--- src/rtl/data_output_uart.sv ---
// Captures 16-bit words into a FIFO and sends each one as four uppercase hex chars plus a terminator on UART 8N1.
// Define DATA_OUTPUT_UART_CRLF_EN for a CR LF terminator; otherwise a single space is sent.
module data_output_uart #(
  parameter int CLKS_PER_BIT = 868,
  parameter int FIFO_DEPTH   = 4
) (
  input  logic        clk,
  input  logic        reset,
  input  logic [15:0] data_in,
  input  logic        data_valid,
  output logic        tx,
  output logic        busy,
  output logic        overflow,
  output logic [1:0]  state_o
);
  localparam int AW = $clog2(FIFO_DEPTH);
  localparam int TW = $clog2(CLKS_PER_BIT);
`ifdef DATA_OUTPUT_UART_CRLF_EN
  localparam int NCHARS = 6;
`else
  localparam int NCHARS = 5;
`endif
  localparam logic [TW-1:0] TMR_LAST  = TW'(CLKS_PER_BIT - 1);
  localparam logic [2:0]    CHAR_LAST = 3'(NCHARS - 1);
  localparam logic [AW:0]   FULL      = (AW + 1)'(FIFO_DEPTH);

  typedef enum logic [1:0] {S_IDLE, S_START, S_DATA, S_STOP} state_e;

  function automatic logic [7:0] char_of(input logic [15:0] w, input logic [2:0] idx);
    logic [3:0] nib;
    logic [7:0] c;
    case (idx)
      3'd0:    nib = w[15:12];
      3'd1:    nib = w[11:8];
      3'd2:    nib = w[7:4];
      3'd3:    nib = w[3:0];
      default: nib = 4'h0;
    endcase
    c = (nib < 4'd10) ? (8'h30 + {4'h0, nib}) : (8'h37 + {4'h0, nib});
    case (idx)
`ifdef DATA_OUTPUT_UART_CRLF_EN
      3'd4:    c = 8'h0D;
      3'd5:    c = 8'h0A;
`else
      3'd4:    c = 8'h20;
`endif
      default: ;
    endcase
    return c;
  endfunction

  state_e          state_q, state_d;
  logic [TW-1:0]   tmr_q, tmr_d;
  logic [2:0]      bit_q, bit_d;
  logic [2:0]      char_q, char_d;
  logic [15:0]     hold_q, hold_d;
  logic [7:0]      shift_q, shift_d;
  logic            tx_q, tx_d;
  logic            ovf_q;
  logic [AW-1:0]   wr_ptr_q, rd_ptr_q;
  logic [AW:0]     count_q;
  logic [15:0]     mem_q [FIFO_DEPTH];
  logic            tick, fifo_empty, pop, push;
  logic [15:0]     head;

  assign tick       = (tmr_q == TMR_LAST);
  assign fifo_empty = (count_q == '0);
  assign head       = mem_q[rd_ptr_q];

  // Handshake: there is no ready. A word is taken on every edge with data_valid high
  // unless the FIFO is full with no pop that cycle; then it is dropped and overflow sticks.
  assign push = data_valid && ((count_q != FULL) || pop);

  always_comb begin
    state_d = state_q;
    bit_d   = bit_q;
    char_d  = char_q;
    hold_d  = hold_q;
    shift_d = shift_q;
    pop     = 1'b0;
    case (state_q)
      S_IDLE: if (!fifo_empty) begin
        pop = 1'b1; hold_d = head; char_d = 3'd0;
        shift_d = char_of(head, 3'd0); state_d = S_START;
      end
      S_START: if (tick) begin
        bit_d = 3'd0; state_d = S_DATA;
      end
      S_DATA: if (tick) begin
        shift_d = {1'b0, shift_q[7:1]};
        bit_d   = bit_q + 3'd1;
        if (bit_q == 3'd7) state_d = S_STOP;
      end
      S_STOP: if (tick) begin
        if (char_q != CHAR_LAST) begin
          char_d  = char_q + 3'd1;
          shift_d = char_of(hold_q, char_q + 3'd1);
          state_d = S_START;
        end else if (!fifo_empty) begin
          pop = 1'b1; hold_d = head; char_d = 3'd0;
          shift_d = char_of(head, 3'd0); state_d = S_START;
        end else begin
          state_d = S_IDLE;
        end
      end
      default: state_d = S_IDLE;
    endcase
  end

  // tx is registered, so the line trails the FSM state by one cycle throughout.
  always_comb begin
    tx_d  = 1'b1;
    tmr_d = (state_q == S_IDLE || tick) ? '0 : tmr_q + 1'b1;
    case (state_q)
      S_START: tx_d = 1'b0;
      S_DATA:  tx_d = shift_q[0];
      default: tx_d = 1'b1;
    endcase
  end

  always_ff @(posedge clk or negedge reset) begin
    if (!reset) begin
      state_q  <= S_IDLE;
      tmr_q    <= '0;
      bit_q    <= 3'd0;
      char_q   <= 3'd0;
      hold_q   <= 16'h0;
      shift_q  <= 8'h0;
      tx_q     <= 1'b1;
      ovf_q    <= 1'b0;
      wr_ptr_q <= '0;
      rd_ptr_q <= '0;
      count_q  <= '0;
    end else begin
      state_q <= state_d;
      tmr_q   <= tmr_d;
      bit_q   <= bit_d;
      char_q  <= char_d;
      hold_q  <= hold_d;
      shift_q <= shift_d;
      tx_q    <= tx_d;
      if (data_valid && !push) ovf_q <= 1'b1;
      if (push) wr_ptr_q <= wr_ptr_q + 1'b1;
      if (pop)  rd_ptr_q <= rd_ptr_q + 1'b1;
      case ({push, pop})
        2'b10:   count_q <= count_q + 1'b1;
        2'b01:   count_q <= count_q - 1'b1;
        default: count_q <= count_q;
      endcase
    end
  end

  always_ff @(posedge clk) begin
    if (push) mem_q[wr_ptr_q] <= data_in;
  end

  assign tx       = tx_q;
  assign busy     = !fifo_empty || (state_q != S_IDLE);
  assign overflow = ovf_q;
  assign state_o  = state_q;
endmodule

--- config.mk ---
export PLATFORM = asap7
export DESIGN_NAME = data_output_uart
export DESIGN_NICKNAME = d
export VERILOG_FILES = /design/src/rtl/data_output_uart.sv
export SDC_FILE = /design/constraint.sdc
export NUM_CORES = 1
export LEC_CHECK = 0
export ABC_AREA = 1
export BUFFER_PORTS_ARGS = -buffer_cell BUFx3_ASAP7_75t_R
export CAP_MARGIN = 20
export CORE_ASPECT_RATIO = 0.8
export CORE_UTILIZATION = 48
export CORNER = TC
export DETAILED_ROUTE_END_ITERATION = 10
export HOLD_SLACK_MARGIN = 15.0
export PLACE_DENSITY = 0.69
export SLEW_MARGIN = 30
export SYNTH_ARGS = -nofsm -noshare
export SYNTH_HDL_FRONTEND = slang
export SYNTH_SLANG_ARGS = --single-unit
--- constraint.sdc ---
# times in ps, capacitances in fF
create_clock -name clk -period 335 [get_ports clk]
set_input_delay 50.25 -clock clk [delete_from_list [all_inputs] [get_ports clk]]
set_output_delay 50.25 -clock clk [all_outputs]
set_load 1 [all_outputs]
======== Yosys cells after proc, flatten, opt, wreduce, memory -nomap -nowiden ========
Memories as Yosys holds them, arrays and structs flattened.
Cells that the tools add are included.
word-level totals
  latch bits .............................. 0
  bits in registers ....................... 51
  memories ................................ 1
  logic and storage cells ................. 104
  bits in read-only memories .............. 0
  output and inout port bits .............. 5
  bits in writable memories ............... 64
  input port bits ......................... 19
memory list
  memory  words  bits a word  rd ports  clocked after memory_dff  write ports  line  RTL
  mem_q   4      16           1         0                         1            62    logic [15:0] mem_q [FIFO_DEPTH];
operators by class
  eq/ne operators ......................... 19
  muxes and demuxes ....................... 40
  shift operators ......................... 0
  bitwise logic cells ..................... 0
  $mul .................................... 0
  order comparisons ....................... 2
  add/sub/neg operators ................... 11
  div/mod/pow operators ................... 0
  reductions and logical operators ........ 20
operators with widths
  cell                                                 number
  two-way mux 16 bit                                   3
  two-way mux 8 bit                                    4
  case mux 16 bit (2 select lines)                     1
  adder 6 x 4 -> 7 bit, first input constant           4
  case mux 8 bit (3 select lines)                      1
  two-way mux 7 bit                                    3
  case mux 3 bit (2 select lines)                      3
  case mux 4 bit (4 select lines)                      1
  two-way mux 3 bit                                    5
  two-way mux 4 bit                                    3
  inequality test 2 bit, second input constant         6
  adder 10 x 1 -> 10 bit, second input constant        1
  equality test 10 bit, second input constant          1
  two-way mux 10 bit                                   1
  two-way mux 2 bit                                    5
  adder 3 x 1 -> 3 bit, second input constant          3
  AND reduction 3 bit                                  3
  less-than comparator 4 bit, second input constant    2
  case mux 2 bit (4 select lines)                      1
  nonzero test 2 bit                                   4
  two-way mux 1 bit                                    7
  equality test 2 bit, second input constant           3
  equality test 3 x 2 -> 1 bit, second input constant  2
  equality test 3 bit, second input constant           2
  14 further kinds                                     23

======== Logic depth before layout (Yosys ltp) ========
Gate-level depths: netlist (run 1).
  depth after elaboration ................. 12
  gate-level depth with buffers ........... 12
  mapped depth without buffers ............ 10

======== Worst setup path after synthesis (run 1) ========
OpenSTA, ideal clock, no wires.
  kind .................................... flip-flop to flip-flop
  from .................................... reg char_q[1]
  to ...................................... mem mem_q[3][0]
  slack ................................... 6.4 ps
  buffers on the path ..................... 2
  stages on the path, launching flop included .. 12
  data arrival time ....................... 307.2 ps
  setup time .............................. 21.4 ps
  data required time ...................... 313.6 ps
  period minus slack after synthesis ...... 328.6 ps
  path through ............................ DFFASRHQNx1 NAND2x2 NOR2x1 INVx1 AOI21x1 NAND3x2 NAND2x2 NAND2x2 BUFx6f BUFx3 OAI21x1 OAI21x1
between the ends
  cells in the longest elaborated chain, start to end .. 8
ends and longest elaborated chain
  what                                     line  RTL
  from (decl)                              55    logic [2:0] char_q, char_d;
  from (signal assigned)                   138   char_q <= char_d;
  inequality test 3 bit                    95    if (char_q != CHAR_LAST) begin
  two-way mux 1 bit                        95
  two-way mux 1 bit                        94    S_STOP: if (tick) begin
  case mux 1 bit (2 select lines)          81    case (state_q)
  logical OR 1 bit                         72    assign push = data_valid && ((count_q != FULL) || pop);
  logical AND 1 bit                        72
  two-way mux 1 bit                        154   if (push) mem_q[wr_ptr_q] <= data_in;
  two-way mux 1 bit (not written as such)  154
  to (decl)                                62
No other way between the ends.

======== Worst setup path in the final report (run 1) ========
  from .................................... reg char_q[1]
  to ...................................... mem mem_q[3][14]
The elaborated chain is that of the path after synthesis.

==> results of run 1 <==
[through the flow]
stage          total power, µW  cell area, µm²  hold WS [ps]
2_1_floorplan             1910            98.0          23.6
3_5_place_dp              2080             102          61.5
6_report                  2700             114          18.3
3_3_place_gp              2060             102          60.3
5_1_grt                   2800             114          15.3
4_1_cts                   2680             112          15.2
[routing by layer]
layer | track usage, % | vias up | part of all wire (%)
M1 | - | 2631 | -
M2 | 21.4 | 3572 | 42
M3 | 16.8 | 274 | 49
M4 | 2.17 | 34 | 7.9
M5 | 2.13 | 0 | 1.8
M6 | 0 | 0 | 0
M7 | 0 | - | 0
[layout by cell type, fill, tap and decap left out, types with 2 or more instances in the layout]
| master | count |
|---|---|
| BUFx24_ASAP7_75t_R | 5 |
| AO21x1_ASAP7_75t_R | 51 |
| INVx3_ASAP7_75t_R | 4 |
| BUFx3_ASAP7_75t_R | 47 |
| OR3x1_ASAP7_75t_R | 10 |
| AOI22x1_ASAP7_75t_R | 4 |
| AO22x1_ASAP7_75t_R | 2 |
| AND2x2_ASAP7_75t_R | 41 |
| XOR2x2_ASAP7_75t_R | 4 |
| OA21x2_ASAP7_75t_R | 19 |
| INVx2_ASAP7_75t_R | 4 |
| NOR2x2_ASAP7_75t_R | 2 |
| NOR3x1_ASAP7_75t_R | 2 |
| DFFASRHQNx1_ASAP7_75t_R | 51 |
| AOI21x1_ASAP7_75t_R | 15 |
| AND2x4_ASAP7_75t_R | 2 |
| AND3x1_ASAP7_75t_R | 15 |
| INVx1_ASAP7_75t_R | 142 |
| BUFx6f_ASAP7_75t_R | 14 |
| NOR2x1_ASAP7_75t_R | 74 |
| NAND3x1_ASAP7_75t_R | 5 |
| BUFx10_ASAP7_75t_R | 17 |
| TIEHIx1_ASAP7_75t_R | 51 |
| DFFHQNx1_ASAP7_75t_R | 64 |
| NAND2x1_ASAP7_75t_R | 52 |
| OAI21x1_ASAP7_75t_R | 148 |
| AND4x1_ASAP7_75t_R | 3 |
| BUFx2_ASAP7_75t_R | 32 |
| NAND2x2_ASAP7_75t_R | 9 |
| BUFx4f_ASAP7_75t_R | 4 |
| OAI22x1_ASAP7_75t_R | 5 |
[power groups by stage]
stage / Sequential (µW) / Combinational [µW] / Clock [µW]
floorplan: 777 / 1130 / 0
global placement: 790 / 1270 / 0
detailed placement: 793 / 1290 / 0
CTS: 783 / 1310 / 588
global route: 787 / 1410 / 603
finish: 777 / 1340 / 584
[what timing repair did]
item | CTS | global route
setup buffers | 6 | 8
endpoints found under the hold margin | 115 | 15
resized for setup | 0 | 4
pin swaps | 2 | 2
hold buffers | 27 | 6
endpoints found under the setup margin | 24 | 64
cloned | 0 | 0
[registers in the layout, indices dropped and copies added, names as in the netlist, 3 cells and up]
register	flops
bit_q	3
shift_q	8
tmr_q	10
mem_q	64
hold_q	16
char_q	3
count_q	3
[worst min-delay path, delay by kind of cell]
kind / cells / cell delay, ps
AOI/OAI and AO/OA: 1 / 12
buffers and inverters: 3 / 52
[worst paths after layout]
path	slack, ps	startpoint	cells past startpoint	to
min reg2reg	61	mem_q[1][8]$_DFFE_PP_	3	mem_q[1][8]$_DFFE_PP_
min	18	data_in[4]	4	mem_q[0][4]$_DFFE_PP_
max	16	char_q[1]$_DFFE_PN0P_	11	mem_q[3][14]$_DFFE_PP_
max in group asynchronous	235	reset	5	hold_q[5]$_DFFE_PN0P_
min in group asynchronous	20	reset	5	tx$_DFF_PN1_
max reg2reg	16	char_q[1]$_DFFE_PN0P_	11	mem_q[3][14]$_DFFE_PP_
[cell families after synthesis]
logic type                count (synthesis)  share of synthesized area (%)
AOI/OAI and AO/OA                       246                           28.4
and+or+nand+nor                         217                           21.4
buffers and inverters                   177                           9.65
DFF                                     115                           39.7
xor gates and xnor gates                  5                          0.837
other                                     1                         0.0457
[final cells by class]
cell class / count / area, µm²
well taps: 92 / 2.68
fillers: 1016 / 82.2
clock buffers: 27 / 6.23
repair buffers: 94 / 8.75
clock inverters: 5 / 0.642
inverters: 148 / 6.60
flip-flops and latches: 115 / 38.0
tie cells: 51 / 2.23
multi-input cells: 468 / 48.5
==> flow_results.org, run 1 <==
** Setup path
- In this design, the critical path's most frequently occurring cell is NAND2x2_ASAP7_75t_R.
- Required time of the worst setup path :: 410 ps
- The worst setup path is captured at a flop.
- Highest net fanout along the worst path :: 14
- The worst setup path is launched from a flop.
- Critical path buffer and inverter count :: 3
- Cell-by-cell trace of the critical path :: NAND2x2 -> NOR2x1 -> INVx2 -> AOI21x1 -> NAND3x2 -> NAND2x2 -> NAND2x2 -> INVx4 -> NAND2x2 -> BUFx6f -> OAI21x1
- The slowest stage of the critical path is the DFFASRHQNx1_ASAP7_75t_R cell.
- The critical path is of the reg -> reg type.
- The cell family contributing the most delay on the critical path is simple AND/OR/NAND/NOR gates.
- Data arrives at the worst endpoint at 394 ps.
- For this run, the slowest stage of the critical path takes 68 ps.

** Power
- In this run, the combinational gates consume 49.6% of the power.
- Internal power summed over all cells :: 1620 µW
- Across the VDD grid, the largest voltage drop is 0.00625 V.
- Per report_power, the clock group accounts for 21.6% of the total.
- Leakage power of the design :: 0.0897 µW
- Proportion of power drawn by flip-flops and latches :: 28.8%
- For this design the total switching power over the nets is 1080 µW.
- Power per unit of standard cell area :: 23700 nW/µm²
- In this run switching power makes up 40.1% of total power.

** Global routing
- GRT Util Overall :: 8.70%
- Pin count of the biggest net entering global routing :: 51
- Via count of the first global-routing pass :: 6146
- After global routing the overflow that remains totals 0.
- First-pass GRT wire length :: 2.92 mm

** CTS
- Maximum clock insertion buffer count :: 2
- The later pin in the worst-skew pair is clocked with a latency of 83 ps.
- Clock-pin slew was measured on the worst setup and hold paths at 15 ps.
- CTS tree :: built
- In this run the clock root is driven by a BUFx4_ASAP7_75t_R.
- Count of H-tree levels built during CTS :: 4
- The clock drives 115 sinks.
- CTS buffer count :: 17

** Floorplan
- Total Die Area :: 260 µm²
- Floorplan core area :: 196 µm²
- From bottom edge to top edge, the die measures 14.6 µm.
- The die is 17.8 µm wide.
- I/O pin count :: 24
- Effective utilization at floorplan :: 48.9%
- Total number of placement rows :: 46

** Min path
- The worst hold path belongs to the class in -> reg.

** Synth
- Top_reg_cell synth :: DFFHQNx1_ASAP7_75t_R
- Share of the synthesized area in the top cell type :: 20.2%
- Number of register bits inferred by synthesis :: 115
- The biggest area contributor in the post-synthesis netlist is DFFASRHQNx1_ASAP7_75t_R.
- In this run the cell area of the synthesized design comes to 95.8 µm².
- The cell count after synthesis came out at 761.
- For this run, the number of Yosys warnings is 1.
- Cell types occupying the most area after synthesis :: DFFASRHQNx1_ASAP7_75t_R 20%, DFFHQNx1_ASAP7_75t_R 19%, OAI21x1_ASAP7_75t_R 18%
- Of the synthesized area, sequential elements account for 39.7%.
- Top cells by count, synth :: 148 x OAI21x1_ASAP7_75t_R, 143 x INVx1_ASAP7_75t_R, 74 x NOR2x1_ASAP7_75t_R, 64 x DFFHQNx1_ASAP7_75t_R, 52 x NAND2x1_ASAP7_75t_R
- Avg Inst Size Synth :: 0.126 µm²
- Among all cell types in the netlist, the one instantiated most often is OAI21x1_ASAP7_75t_R.
- Proportion of synthesized flip-flops having asynchronous set or reset :: 44.3%
- Count of unique library cells instantiated by Yosys :: 35

** Layout
- At the end of the flow, the number of nets in the layout was 914.
- Final core utilization :: 58.0%
- Antenna diode count :: 0
- Area added between synthesis and finish :: 18.6%
- Post-route insts no fill :: 1000
- Fraction of layout instances using a drive strength above 1 :: 23.5%

** Routing
- DRC violation count after routing :: 0
- Detailed routing inserted a total of 6511 vias.
- Average wire per standard cell :: 1.79 µm
- Detailed routing placed a total of 869 µm of wire on M3.
- Routed length on M2 :: 746 µm
- Detail Route M4 WL :: 141 µm
- 1st-pass router iterations :: 4
- Via/cell ratio :: 6.51
- For this block, the initial DRC count from the detailed router was 99.
- Wires add up to 1.79 mm.
- Once detail routing completed, the nets flagged for antenna violations numbered 0.

** STA
- In this run the tightest slew margin relative to its limit is 49.5%.
- Final-report hold violation count :: 0
- Clock skew on the completed layout was measured at 5.05 ps.
- Min Clock Period, post-route :: 319 ps
- RSZ-0062 raised after global routing :: false
- The final count of pins violating max slew came to 0.
- Setup violations remaining at the end of the flow were counted as 0.
- Sum Neg Setup Slack :: 0 ps
- Final Cycle Share :: 95.3%
- Max Fclk :: 3130 MHz
- For the pin with the worst max-slew slack, the measured transition is 162 ps.
- Across all setup checks in the final design, the least slack found is 15.6 ps.

** Placement
- Once detailed placement completed, the half-perimeter wirelength came to 1.26 mm.
- At the placement stage, the worst setup path has a slack of 2.33 ps.
- Once placement completed, the tool counted placed cells totaling 921.
- Count of input and output buffers :: 23
- The congestion estimate from routability-driven global placement came to 0.562.

** Run status
- Status :: finished, final reports clean

** Run
- Count of maximum capacitance violations :: 0
No activity file was read; power rests on OpenSTA's default activity.
==> run 2: changes to the inputs <==
--- a/config.mk
+++ b/config.mk
@@ -5,15 +5,16 @@
 export SDC_FILE = /design/constraint.sdc
 export NUM_CORES = 1
 export LEC_CHECK = 0
-export ABC_AREA = 1
+export ABC_AREA = 0
 export BUFFER_PORTS_ARGS = -buffer_cell BUFx3_ASAP7_75t_R
 export CAP_MARGIN = 20
 export CORE_ASPECT_RATIO = 0.8
 export CORE_UTILIZATION = 48
 export CORNER = TC
+export CTS_CLUSTER_DIAMETER = 15
 export DETAILED_ROUTE_END_ITERATION = 10
 export HOLD_SLACK_MARGIN = 15.0
-export PLACE_DENSITY = 0.69
+export PLACE_DENSITY = 0.67
 export SLEW_MARGIN = 30
 export SYNTH_ARGS = -nofsm -noshare
 export SYNTH_HDL_FRONTEND = slang
==> constraint.sdc (replaced) <==
# times in ps, capacitances in fF
create_clock -name clk -period 300 [get_ports clk]
set_input_delay 45 -clock clk [delete_from_list [all_inputs] [get_ports clk]]
set_output_delay 45 -clock clk [all_outputs]
set_load 1 [all_outputs]
==> run 2 against run 1 <==
  * The flow now finishes with violations (setup timing)
  * Fmax fell by 8.0%
  * Core utilization rose by 7.8 points
  * Global-route usage increased by 0.32 points
  * Critical path depth fell by 2
  * Wire length shrank 3.6%
  * Clock-buffer cell count down 4
  * Cell area decreased by 0.81%
  * Clock power increased by 2%
  * Sequential power shrank 2%
  * Setup slack got worse by 63 ps
  * Critical path type unchanged
  * Highest routed layer unchanged
==> flow_results.org, run 2 <==
** Run status
- The flow ran to the end, but the final reports show violations.
- The checks that failed: setup timing.

** Layout
- The fraction of layout instances using a drive strength above 1 came to 42.8% (+19 points).
- Most frequent cells in the layout :: 117 x BUFx3_ASAP7_75t_R, 90 x AO21x1_ASAP7_75t_R, 64 x DFFHQNx1_ASAP7_75t_R, 54 x NOR2x1_ASAP7_75t_R
- The register with the most flip-flops in the final layout is mem_q.
- The largest registers in the layout are mem_q (64), hold_q (16), tmr_q (10).
- Multi-input gate area :: 43.3 µm² (-11%)
- Fill cell count :: 797 (-22%)
- Net total in the final layout :: 854 (-6.6%)
- Final core utilization :: 65.9% (+7.8 points)
- The flip-flop count of the largest register after layout came to 64 (unchanged).
- FF+latch area :: 38.0 µm² (unchanged)
- Most common cell after layout, fill and taps aside :: BUFx3_ASAP7_75t_R
- The area growth from synthesis to layout is 34.4%.
- The number of diodes is 0 (unchanged).
- Final standard cell area without fillers :: 113 µm² (-0.81%)

** CTS
- CTS clock-pin slew for the worst setup and hold paths :: 15 ps (about the same)
- The root buffer cell chosen for the clock tree is BUFx4_ASAP7_75t_R.
- The count of clock tree sinks was 115 (unchanged).
- The worst-skew pair later-pin latency was 83 ps (about the same).
- The number of H-tree branching levels was 4 (unchanged).
- Maximum clock insertion buffer count :: 2 (unchanged)
- CTS tree :: built
- CTS buffer count :: 17 (unchanged)

** Power
- The part of the power in registers is 36.5% (+7.7 points).
- The part of the power in the clock network is 28.7% (+7.1 points).
- Switching power total :: 628 µW (-42%)
- Logic gate share of total power :: 34.8% (-15 points)
- The switching power share of the total is 30.1% (-10 points).
- Power per unit of standard cell area :: 18500 nW/µm² (-22%)
- The cell internal power dissipation was 1460 µW (-9.7%).
- The maximum vdd ir drop is 0.00775 V (+24%).
- Leakage power of the design :: 0.115 µW (+28%)

** Min path
- Class of the tightest hold or removal check :: in -> reg
- Worst hold start :: data_in[1]

** Setup path
- The required arrival time at the worst endpoint is 377 ps (-33 ps).
- Critical path buffer and inverter count :: 2 (-1)
- Worst setup path startpoint :: tmr_q[5]$_DFF_PN0_
- The startpoint identified for the worst register-to-register timing path is tmr_q[5]$_DFF_PN0_.
- The largest driver fanout on the critical path is 8 (-6).
- The critical path goes through OR4x1 -> OR5x1 -> NAND2x1 -> AO21x2 -> AND4x2 -> BUFx6f -> BUFx16f -> NOR2x1 -> AO21x1.
- Maximum cell stage delay along the critical path :: 66 ps (-3 ps)
- Data arrival time of the critical path :: 424 ps (+30 ps)
- Family with the most delay on the worst path :: simple AND/OR/NAND/NOR gates
- On the critical path, the stage with the largest delay is an instance of DFFASRHQNx1_ASAP7_75t_R.
- Setup CP Type :: reg -> reg
- Kind of start point of the critical path :: flop
- STA classifies the critical path endpoint as a flop.

** STA
- Max Fclk :: 2880 MHz (-8.0%)
- Final Cycle Share :: 116% (+20 points)
- RSZ-0062 raised after global routing :: true
- Worst-case setup margin in the final layout :: -47.2 ps (-62.8 ps)
- Final setup skew :: 5.15 ps (+0.104 ps)
- Relative slew slack :: 65.5% (+16 points)
- The final hold violation count is 0 (unchanged).
- The transition at the pin with the smallest max-transition slack was 110 ps (-51.2 ps).
- Worst hold-check slack :: 19.5 ps (+1.19 ps)
- The post-layout minimum cycle time is 347 ps (+27.8 ps).
- Number of pins exceeding their max-slew limit in the final report :: 0 (unchanged)
- The final setup violation count is 96 (+96).

** Placement
- The placement-stage worst setup slack came to -53.6 ps (-56.0 ps).
- Dpl hpwl :: 1.13 mm (-10%)
- The quantity of I/O buffers inserted on ports was 23 (unchanged).
- The global placer's final weighted congestion is 0.570 (+1.5%).
- The placed cell area is 96.6 µm² (-5.7%).

** Floorplan
- Die extent in y :: 13.8 µm (-5.6%)
- The horizontal die dimension is 16.8 µm (-5.7%).
- Total number of placement rows :: 43 (-6.5%)
- The area of the placeable core was 171 µm² (-13%).
- Effective utilization at floorplan :: 49.0% (+0.079 points)
- The top-level port count came to 24 (unchanged).
- The overall die area was 232 µm² (-11%).

** Synth
- Count of unique library cells instantiated by Yosys :: 36 (+2.9%)
- The mean cell area of the mapped netlist is 0.137 µm² (+9.2%).
- Yosys warning count :: 1 (unchanged)
- The area of the mapped netlist came to 83.9 µm² (-12%).
- Of all cell types, the one taking the most synthesized area is DFFASRHQNx1_ASAP7_75t_R.
- In the post-synthesis netlist, the cell with the most instances is AO21x1_ASAP7_75t_R.
- The share of Yosys cell area claimed by the top area cell type was 23.1% (+2.9 points).
- After synthesis, the cell types taking the most area are DFFASRHQNx1_ASAP7_75t_R 23%, DFFHQNx1_ASAP7_75t_R 22%, AO21x1_ASAP7_75t_R 9.6%.
- Number of register bits inferred by synthesis :: 115 (unchanged)
- The proportion of register bits with asynchronous set or reset after synthesis came to 44.3% (unchanged).
- Top cells by count, synth :: 92 x AO21x1_ASAP7_75t_R, 68 x NOR2x1_ASAP7_75t_R, 64 x DFFHQNx1_ASAP7_75t_R, 51 x DFFASRHQNx1_ASAP7_75t_R, 51 x NAND2x1_ASAP7_75t_R
- For this run, the leading register cell type out of synthesis is DFFHQNx1_ASAP7_75t_R.
- The gate count after technology mapping is 610 (-20%).
- The sequential-to-total area share from yosys stat came to 45.3% (+5.6 points).

** Global routing
- The maximum number of pins on one net before global-route repair came to 51 (unchanged).
- The all-layer global routing usage came to 9.02% (+0.32 points).
- Via count of the first global-routing pass :: 5709 (-7.1%)
- The first-pass GRT wire length is 2.71 mm (-7.1%).
- Gr ovfl total :: 0 (unchanged)

** Routing
- Average wire per standard cell :: 1.85 µm (+3.2%)
- The first-pass iteration count of the detailed router was 4 (unchanged).
- DRC violation count after routing :: 0 (unchanged)
- The final wirelength was 1.73 mm (-3.6%).
- Via count :: 6271 (-3.7%)
- The number of nets still failing antenna checks after routing came to 0 (unchanged).
- The detailed-route vias per instance came to 6.71 (+3.1%).
- Number of DRC markers after the initial detailed-route iteration :: 137 (+38%)

** Run
- The number of maximum-capacitance constraint violations was 0 (unchanged).
## run 2: logic make-up after synthesis
| group | Yosys count | share of synthesized area, % |
|---|---|---|
| simple gates | 221 | 23.7 |
| xor+xnor | 9 | 1.72 |
| other cells | 1 | 0.0522 |
| buf+inv | 71 | 5.37 |
| flops | 115 | 45.3 |
| compound gates | 193 | 23.9 |
## run 2: worst min-delay path: cells and delay by family
kind / cells / cell delay, ps
AOI/OAI and AO/OA: 1 / 20
buffers and inverters: 3 / 50
## run 2: timing repair
action                                  4_1_cts  5_1_grt
hold buffers                                 40        0
resized for setup                            31       26
endpoints found under the setup margin       96      104
gates cloned                                  5        3
setup buffers                                19       11
hold endpoints to repair                    117        0
pin swaps                                    31       21
## run 2: power by group through the flow
stage	clock network, µW	registers [µW]	logic [µW]
2_1_floorplan	0	763	543
3_3_place_gp	0	765	643
3_5_place_dp	0	767	651
4_1_cts	602	756	685
5_1_grt	616	770	759
6_report	598	762	726
## run 2: worst paths after layout
check | depth (start not counted) | endpoint | slack (ps)
min reg2reg | 1 | overflow$_DFFE_PN0P_ | 55
min in group asynchronous | 6 | tx$_DFF_PN1_ | 26
max | 9 | mem_q[1][5]$_DFFE_PP_ | -47
max reg2reg | 9 | mem_q[1][5]$_DFFE_PP_ | -47
min | 4 | mem_q[0][1]$_DFFE_PP_ | 20
max in group asynchronous | 8 | hold_q[10]$_DFFE_PN0P_ | 160
## run 2: final cells by class
class / count / area share, %
multi-input combinational: 426 / 38.5
sequential: 115 / 33.7
timing repair buffer: 186 / 16.4
clock buffer: 23 / 4.58
tap: 86 / 2.22
tie: 51 / 1.98
inverter: 38 / 1.53
clock inverter: 9 / 1.16
## run 2: metrics by stage
step / total power [µW] / cells / setup TNS (ps)
after detailed placement: 1420 / 826 / -3142
after global routing: 2150 / 934 / -3594
after global placement: 1410 / 826 / -2904
after CTS: 2040 / 920 / -2805
final: 2090 / 934 / -2905
after floorplan: 1310 / 660 / -2416
## run 2: routing by layer
layer	wire (µm)	track usage [%]	vias to the layer above	share of wire [%]
M5	26	1.87	0	1.5
M6	0	0	0	0
M3	881	18.6	307	51
M1	-	-	2482	-
M2	675	20.6	3455	39
M4	141	2.78	27	8.2
M7	0	0	-	0
==> run 3: changes to the inputs <==
--- a/config.mk
+++ b/config.mk
@@ -15,6 +15,7 @@
 export DETAILED_ROUTE_END_ITERATION = 10
 export HOLD_SLACK_MARGIN = 15.0
 export PLACE_DENSITY = 0.67
+export RECOVER_POWER = 100
 export SLEW_MARGIN = 30
 export SYNTH_ARGS = -nofsm -noshare
 export SYNTH_HDL_FRONTEND = slang
==> run 3 against run 2 <==
  * Core utilization shrank 0.32 points
  * Clock skew rose by 0.30 ps
  * Critical path depth unchanged
  * The flow still finishes with violations (setup timing)
  * Sequential share of layout area up 0.17 points
  * Cell area down 0.49%
  * Via count grew 0.67%
  * Critical path type unchanged
  * Clock-buffer cell count is the same
==> flow_results.org, run 3 (synthesis gave the netlist of run 2 again) <==
** Setup path
- The required arrival time at the worst endpoint is 377 ps (about the same).
- The setup path with the least slack is of type reg -> reg.
- The worst setup path is captured at a flop.
- The data arrival time of the worst path is 425 ps (about the same).
- Highest net fanout along the worst path :: 8 (unchanged)
- Kind of start point of the critical path :: flop

** STA
- Final-report hold violation count :: 0 (unchanged)
- Final Cycle Share :: 116% (+0.29 points)
- The hold slack came to 19.6 ps (+0.0566 ps).
- The post-layout minimum cycle time came to 348 ps (+0.873 ps).
- Relative slew slack :: 65.4% (-0.10 points)
- The transition at the pin with the smallest max-transition slack was 111 ps (+0.336 ps).
- Final count of negative-setup-slack endpoints :: 98 (+2.1%)
- Setup repair after global routing could not meet its margin everywhere.
- Max Fclk :: 2870 MHz (-0.25%)
- Worst-case setup margin in the final layout :: -48.0 ps (-0.873 ps)
- The final count of pins violating max slew came to 0 (unchanged).
- Final setup skew :: 5.45 ps (+0.305 ps)

** Routing
- The final wirelength is 1.73 mm (+0.29%).
- 1st-pass router iterations :: 4 (unchanged)
- The detailed-route vias per instance was 6.76 (+0.67%).
- The number of nets still failing antenna checks after routing was 0 (unchanged).
- Average wire per standard cell :: 1.85 µm (+0.29%)
- The via count was 6313 (+0.67%).
- DRC violation count after routing :: 0 (unchanged)
- Number of DRC markers after the initial detailed-route iteration :: 164 (+20%)

** Floorplan
- The top-level port count is 24 (unchanged).
- Total number of placement rows :: 43 (unchanged)
- The area of the placeable core was 171 µm² (unchanged).
- Effective utilization at floorplan :: 49.0% (unchanged)
- The horizontal die dimension came to 16.8 µm (unchanged).
- The chip height came to 13.8 µm (unchanged).
- The overall die area came to 232 µm² (unchanged).

** CTS
- CTS buffer count :: 17 (unchanged)
- TritonCTS built the clock tree.
- The count of clock tree sinks was 115 (unchanged).
- The clock edge transition at the registers on the reported setup and hold paths came to 16 ps (about the same).
- The cell sitting at the root of the clock tree is a BUFx4_ASAP7_75t_R.
- The worst-skew pair later-pin latency is 84 ps (about the same).
- The number of H-tree branching levels was 4 (unchanged).
- Maximum clock insertion buffer count :: 2 (unchanged)

** Placement
- The placement-stage worst setup slack was -53.6 ps (unchanged).
- The global placer's final weighted congestion is 0.570 (unchanged).
- Dpl hpwl :: 1.13 mm (unchanged)
- The placed cell area was 96.6 µm² (unchanged).
- Count of input and output buffers :: 23 (unchanged)

** Layout
- Relative to the synthesized area, the layout overhead comes to 33.8%.
- Net total in the final layout :: 854 (unchanged)
- The library cell used most frequently in the layout, excluding fill and tap cells, is BUFx3_ASAP7_75t_R.
- Final standard cell area without fillers :: 112 µm² (-0.49%)
- More flip-flops sit in one register than any other, and that register is mem_q.
- The fraction of layout instances using a drive strength above 1 is 42.6% (-0.24 points).
- The number of diodes was 0 (unchanged).
- The utilization of the core after routing was 65.5% (-0.32 points).
- Largest registers in the final layout :: mem_q (64), hold_q (16), tmr_q (10)
- Max FFs per register :: 64 (unchanged)
- Leaving out fill and tap cells, the most frequent cells in the layout are 110 x BUFx3_ASAP7_75t_R, 91 x AO21x1_ASAP7_75t_R, 64 x DFFHQNx1_ASAP7_75t_R, 55 x NOR2x1_ASAP7_75t_R.

** Global routing
- The all-layer global routing usage came to 9.02% (unchanged).
- First-pass GRT wire length :: 2.71 mm (unchanged)
- Via count of the first global-routing pass :: 5709 (unchanged)
- Gr ovfl total :: 0 (unchanged)
- Pin count of the biggest net entering global routing :: 51 (unchanged)

** Run status
- Status :: complete, but fails checks
- The checks that failed: setup timing.

** Run
- Count of maximum capacitance violations :: 0 (unchanged)

** Power
- The maximum vdd ir drop came to 0.00775 V (about the same).
- The ratio of total power to cell area came to 18600 nW/µm² (+0.38%).
- Leakage power of the design :: 0.114 µW (-1.1%)

** Min path
- Class of the tightest hold or removal check :: in -> reg
## run 3: through the flow
stage / std cells / total power, µW / TNS (ps)
2_1_floorplan: 660 / 1310 / -2416
3_3_place_gp: 826 / 1410 / -2904
3_5_place_dp: 826 / 1420 / -3142
4_1_cts: 920 / 2040 / -2805
5_1_grt: 934 / 2140 / -3622
6_report: 934 / 2080 / -3001
## run 3: worst max-delay path, stage by stage (launching register included)
cell and delay [ps]:
DFFASRHQNx1_ASAP7_75t_R 66, OR4x1_ASAP7_75t_R 42, OR5x1_ASAP7_75t_R 54, NAND2x1_ASAP7_75t_R 23, AO21x2_ASAP7_75t_R 30, AND4x2_ASAP7_75t_R 46
BUFx6f_ASAP7_75t_R 23, BUFx16f_ASAP7_75t_R 21, NOR2x1_ASAP7_75t_R 10, AO21x1_ASAP7_75t_R 23
## run 3: power breakdown
| group | internal [µW] | total (µW) | switching [µW] |
|---|---|---|---|
| logic | 418 | 724 | 306 |
| registers | 658 | 762 | 104 |
| clock network | 381 | 598 | 217 |
## run 3: final cells by class
cell class / count / area (µm²)
clock buffer: 23 / 5.16
fill: 809 / 59.0
inverter: 38 / 1.72
tie: 51 / 2.23
sequential: 115 / 38.0
tap: 86 / 2.51
multi-input combinational: 426 / 43.3
timing repair buffer: 186 / 18.0
clock inverter: 9 / 1.31
## run 3: timing repair
item	in CTS	in global routing
endpoints found under the setup margin	96	104
hold buffers	40	0
pin swaps	31	21
gates resized for setup	31	26
cloned	5	3
setup buffers	19	11
endpoints found under the hold margin	117	0
## run 3: final timing paths
check / start / endpoint / slack (ps) / cells past startpoint
max: tmr_q[5]$_DFF_PN0_ / mem_q[1][13]$_DFFE_PP_ / -48 / 9
min: data_in[1] / mem_q[0][1]$_DFFE_PP_ / 20 / 4
max reg2reg: tmr_q[5]$_DFF_PN0_ / mem_q[1][13]$_DFFE_PP_ / -48 / 9
min reg2reg: overflow$_DFFE_PN0P_ / overflow$_DFFE_PN0P_ / 55 / 1
max in group asynchronous: reset / hold_q[10]$_DFFE_PN0P_ / 93 / 8
min in group asynchronous: reset / tx$_DFF_PN1_ / 28 / 6
## run 3: routing by layer
| metal | part of all wire (%) | routed length (µm) | global-route usage (%) | up-vias |
|---|---|---|---|---|
| M1 | - | - | - | 2481 |
| M2 | 39 | 678 | 20.6 | 3469 |
| M3 | 51 | 886 | 18.6 | 337 |
| M4 | 8.2 | 141 | 2.78 | 26 |
| M5 | 1.4 | 24 | 1.87 | 0 |
| M6 | 0 | 0 | 0 | 0 |
| M7 | 0 | 0 | 0 | - |
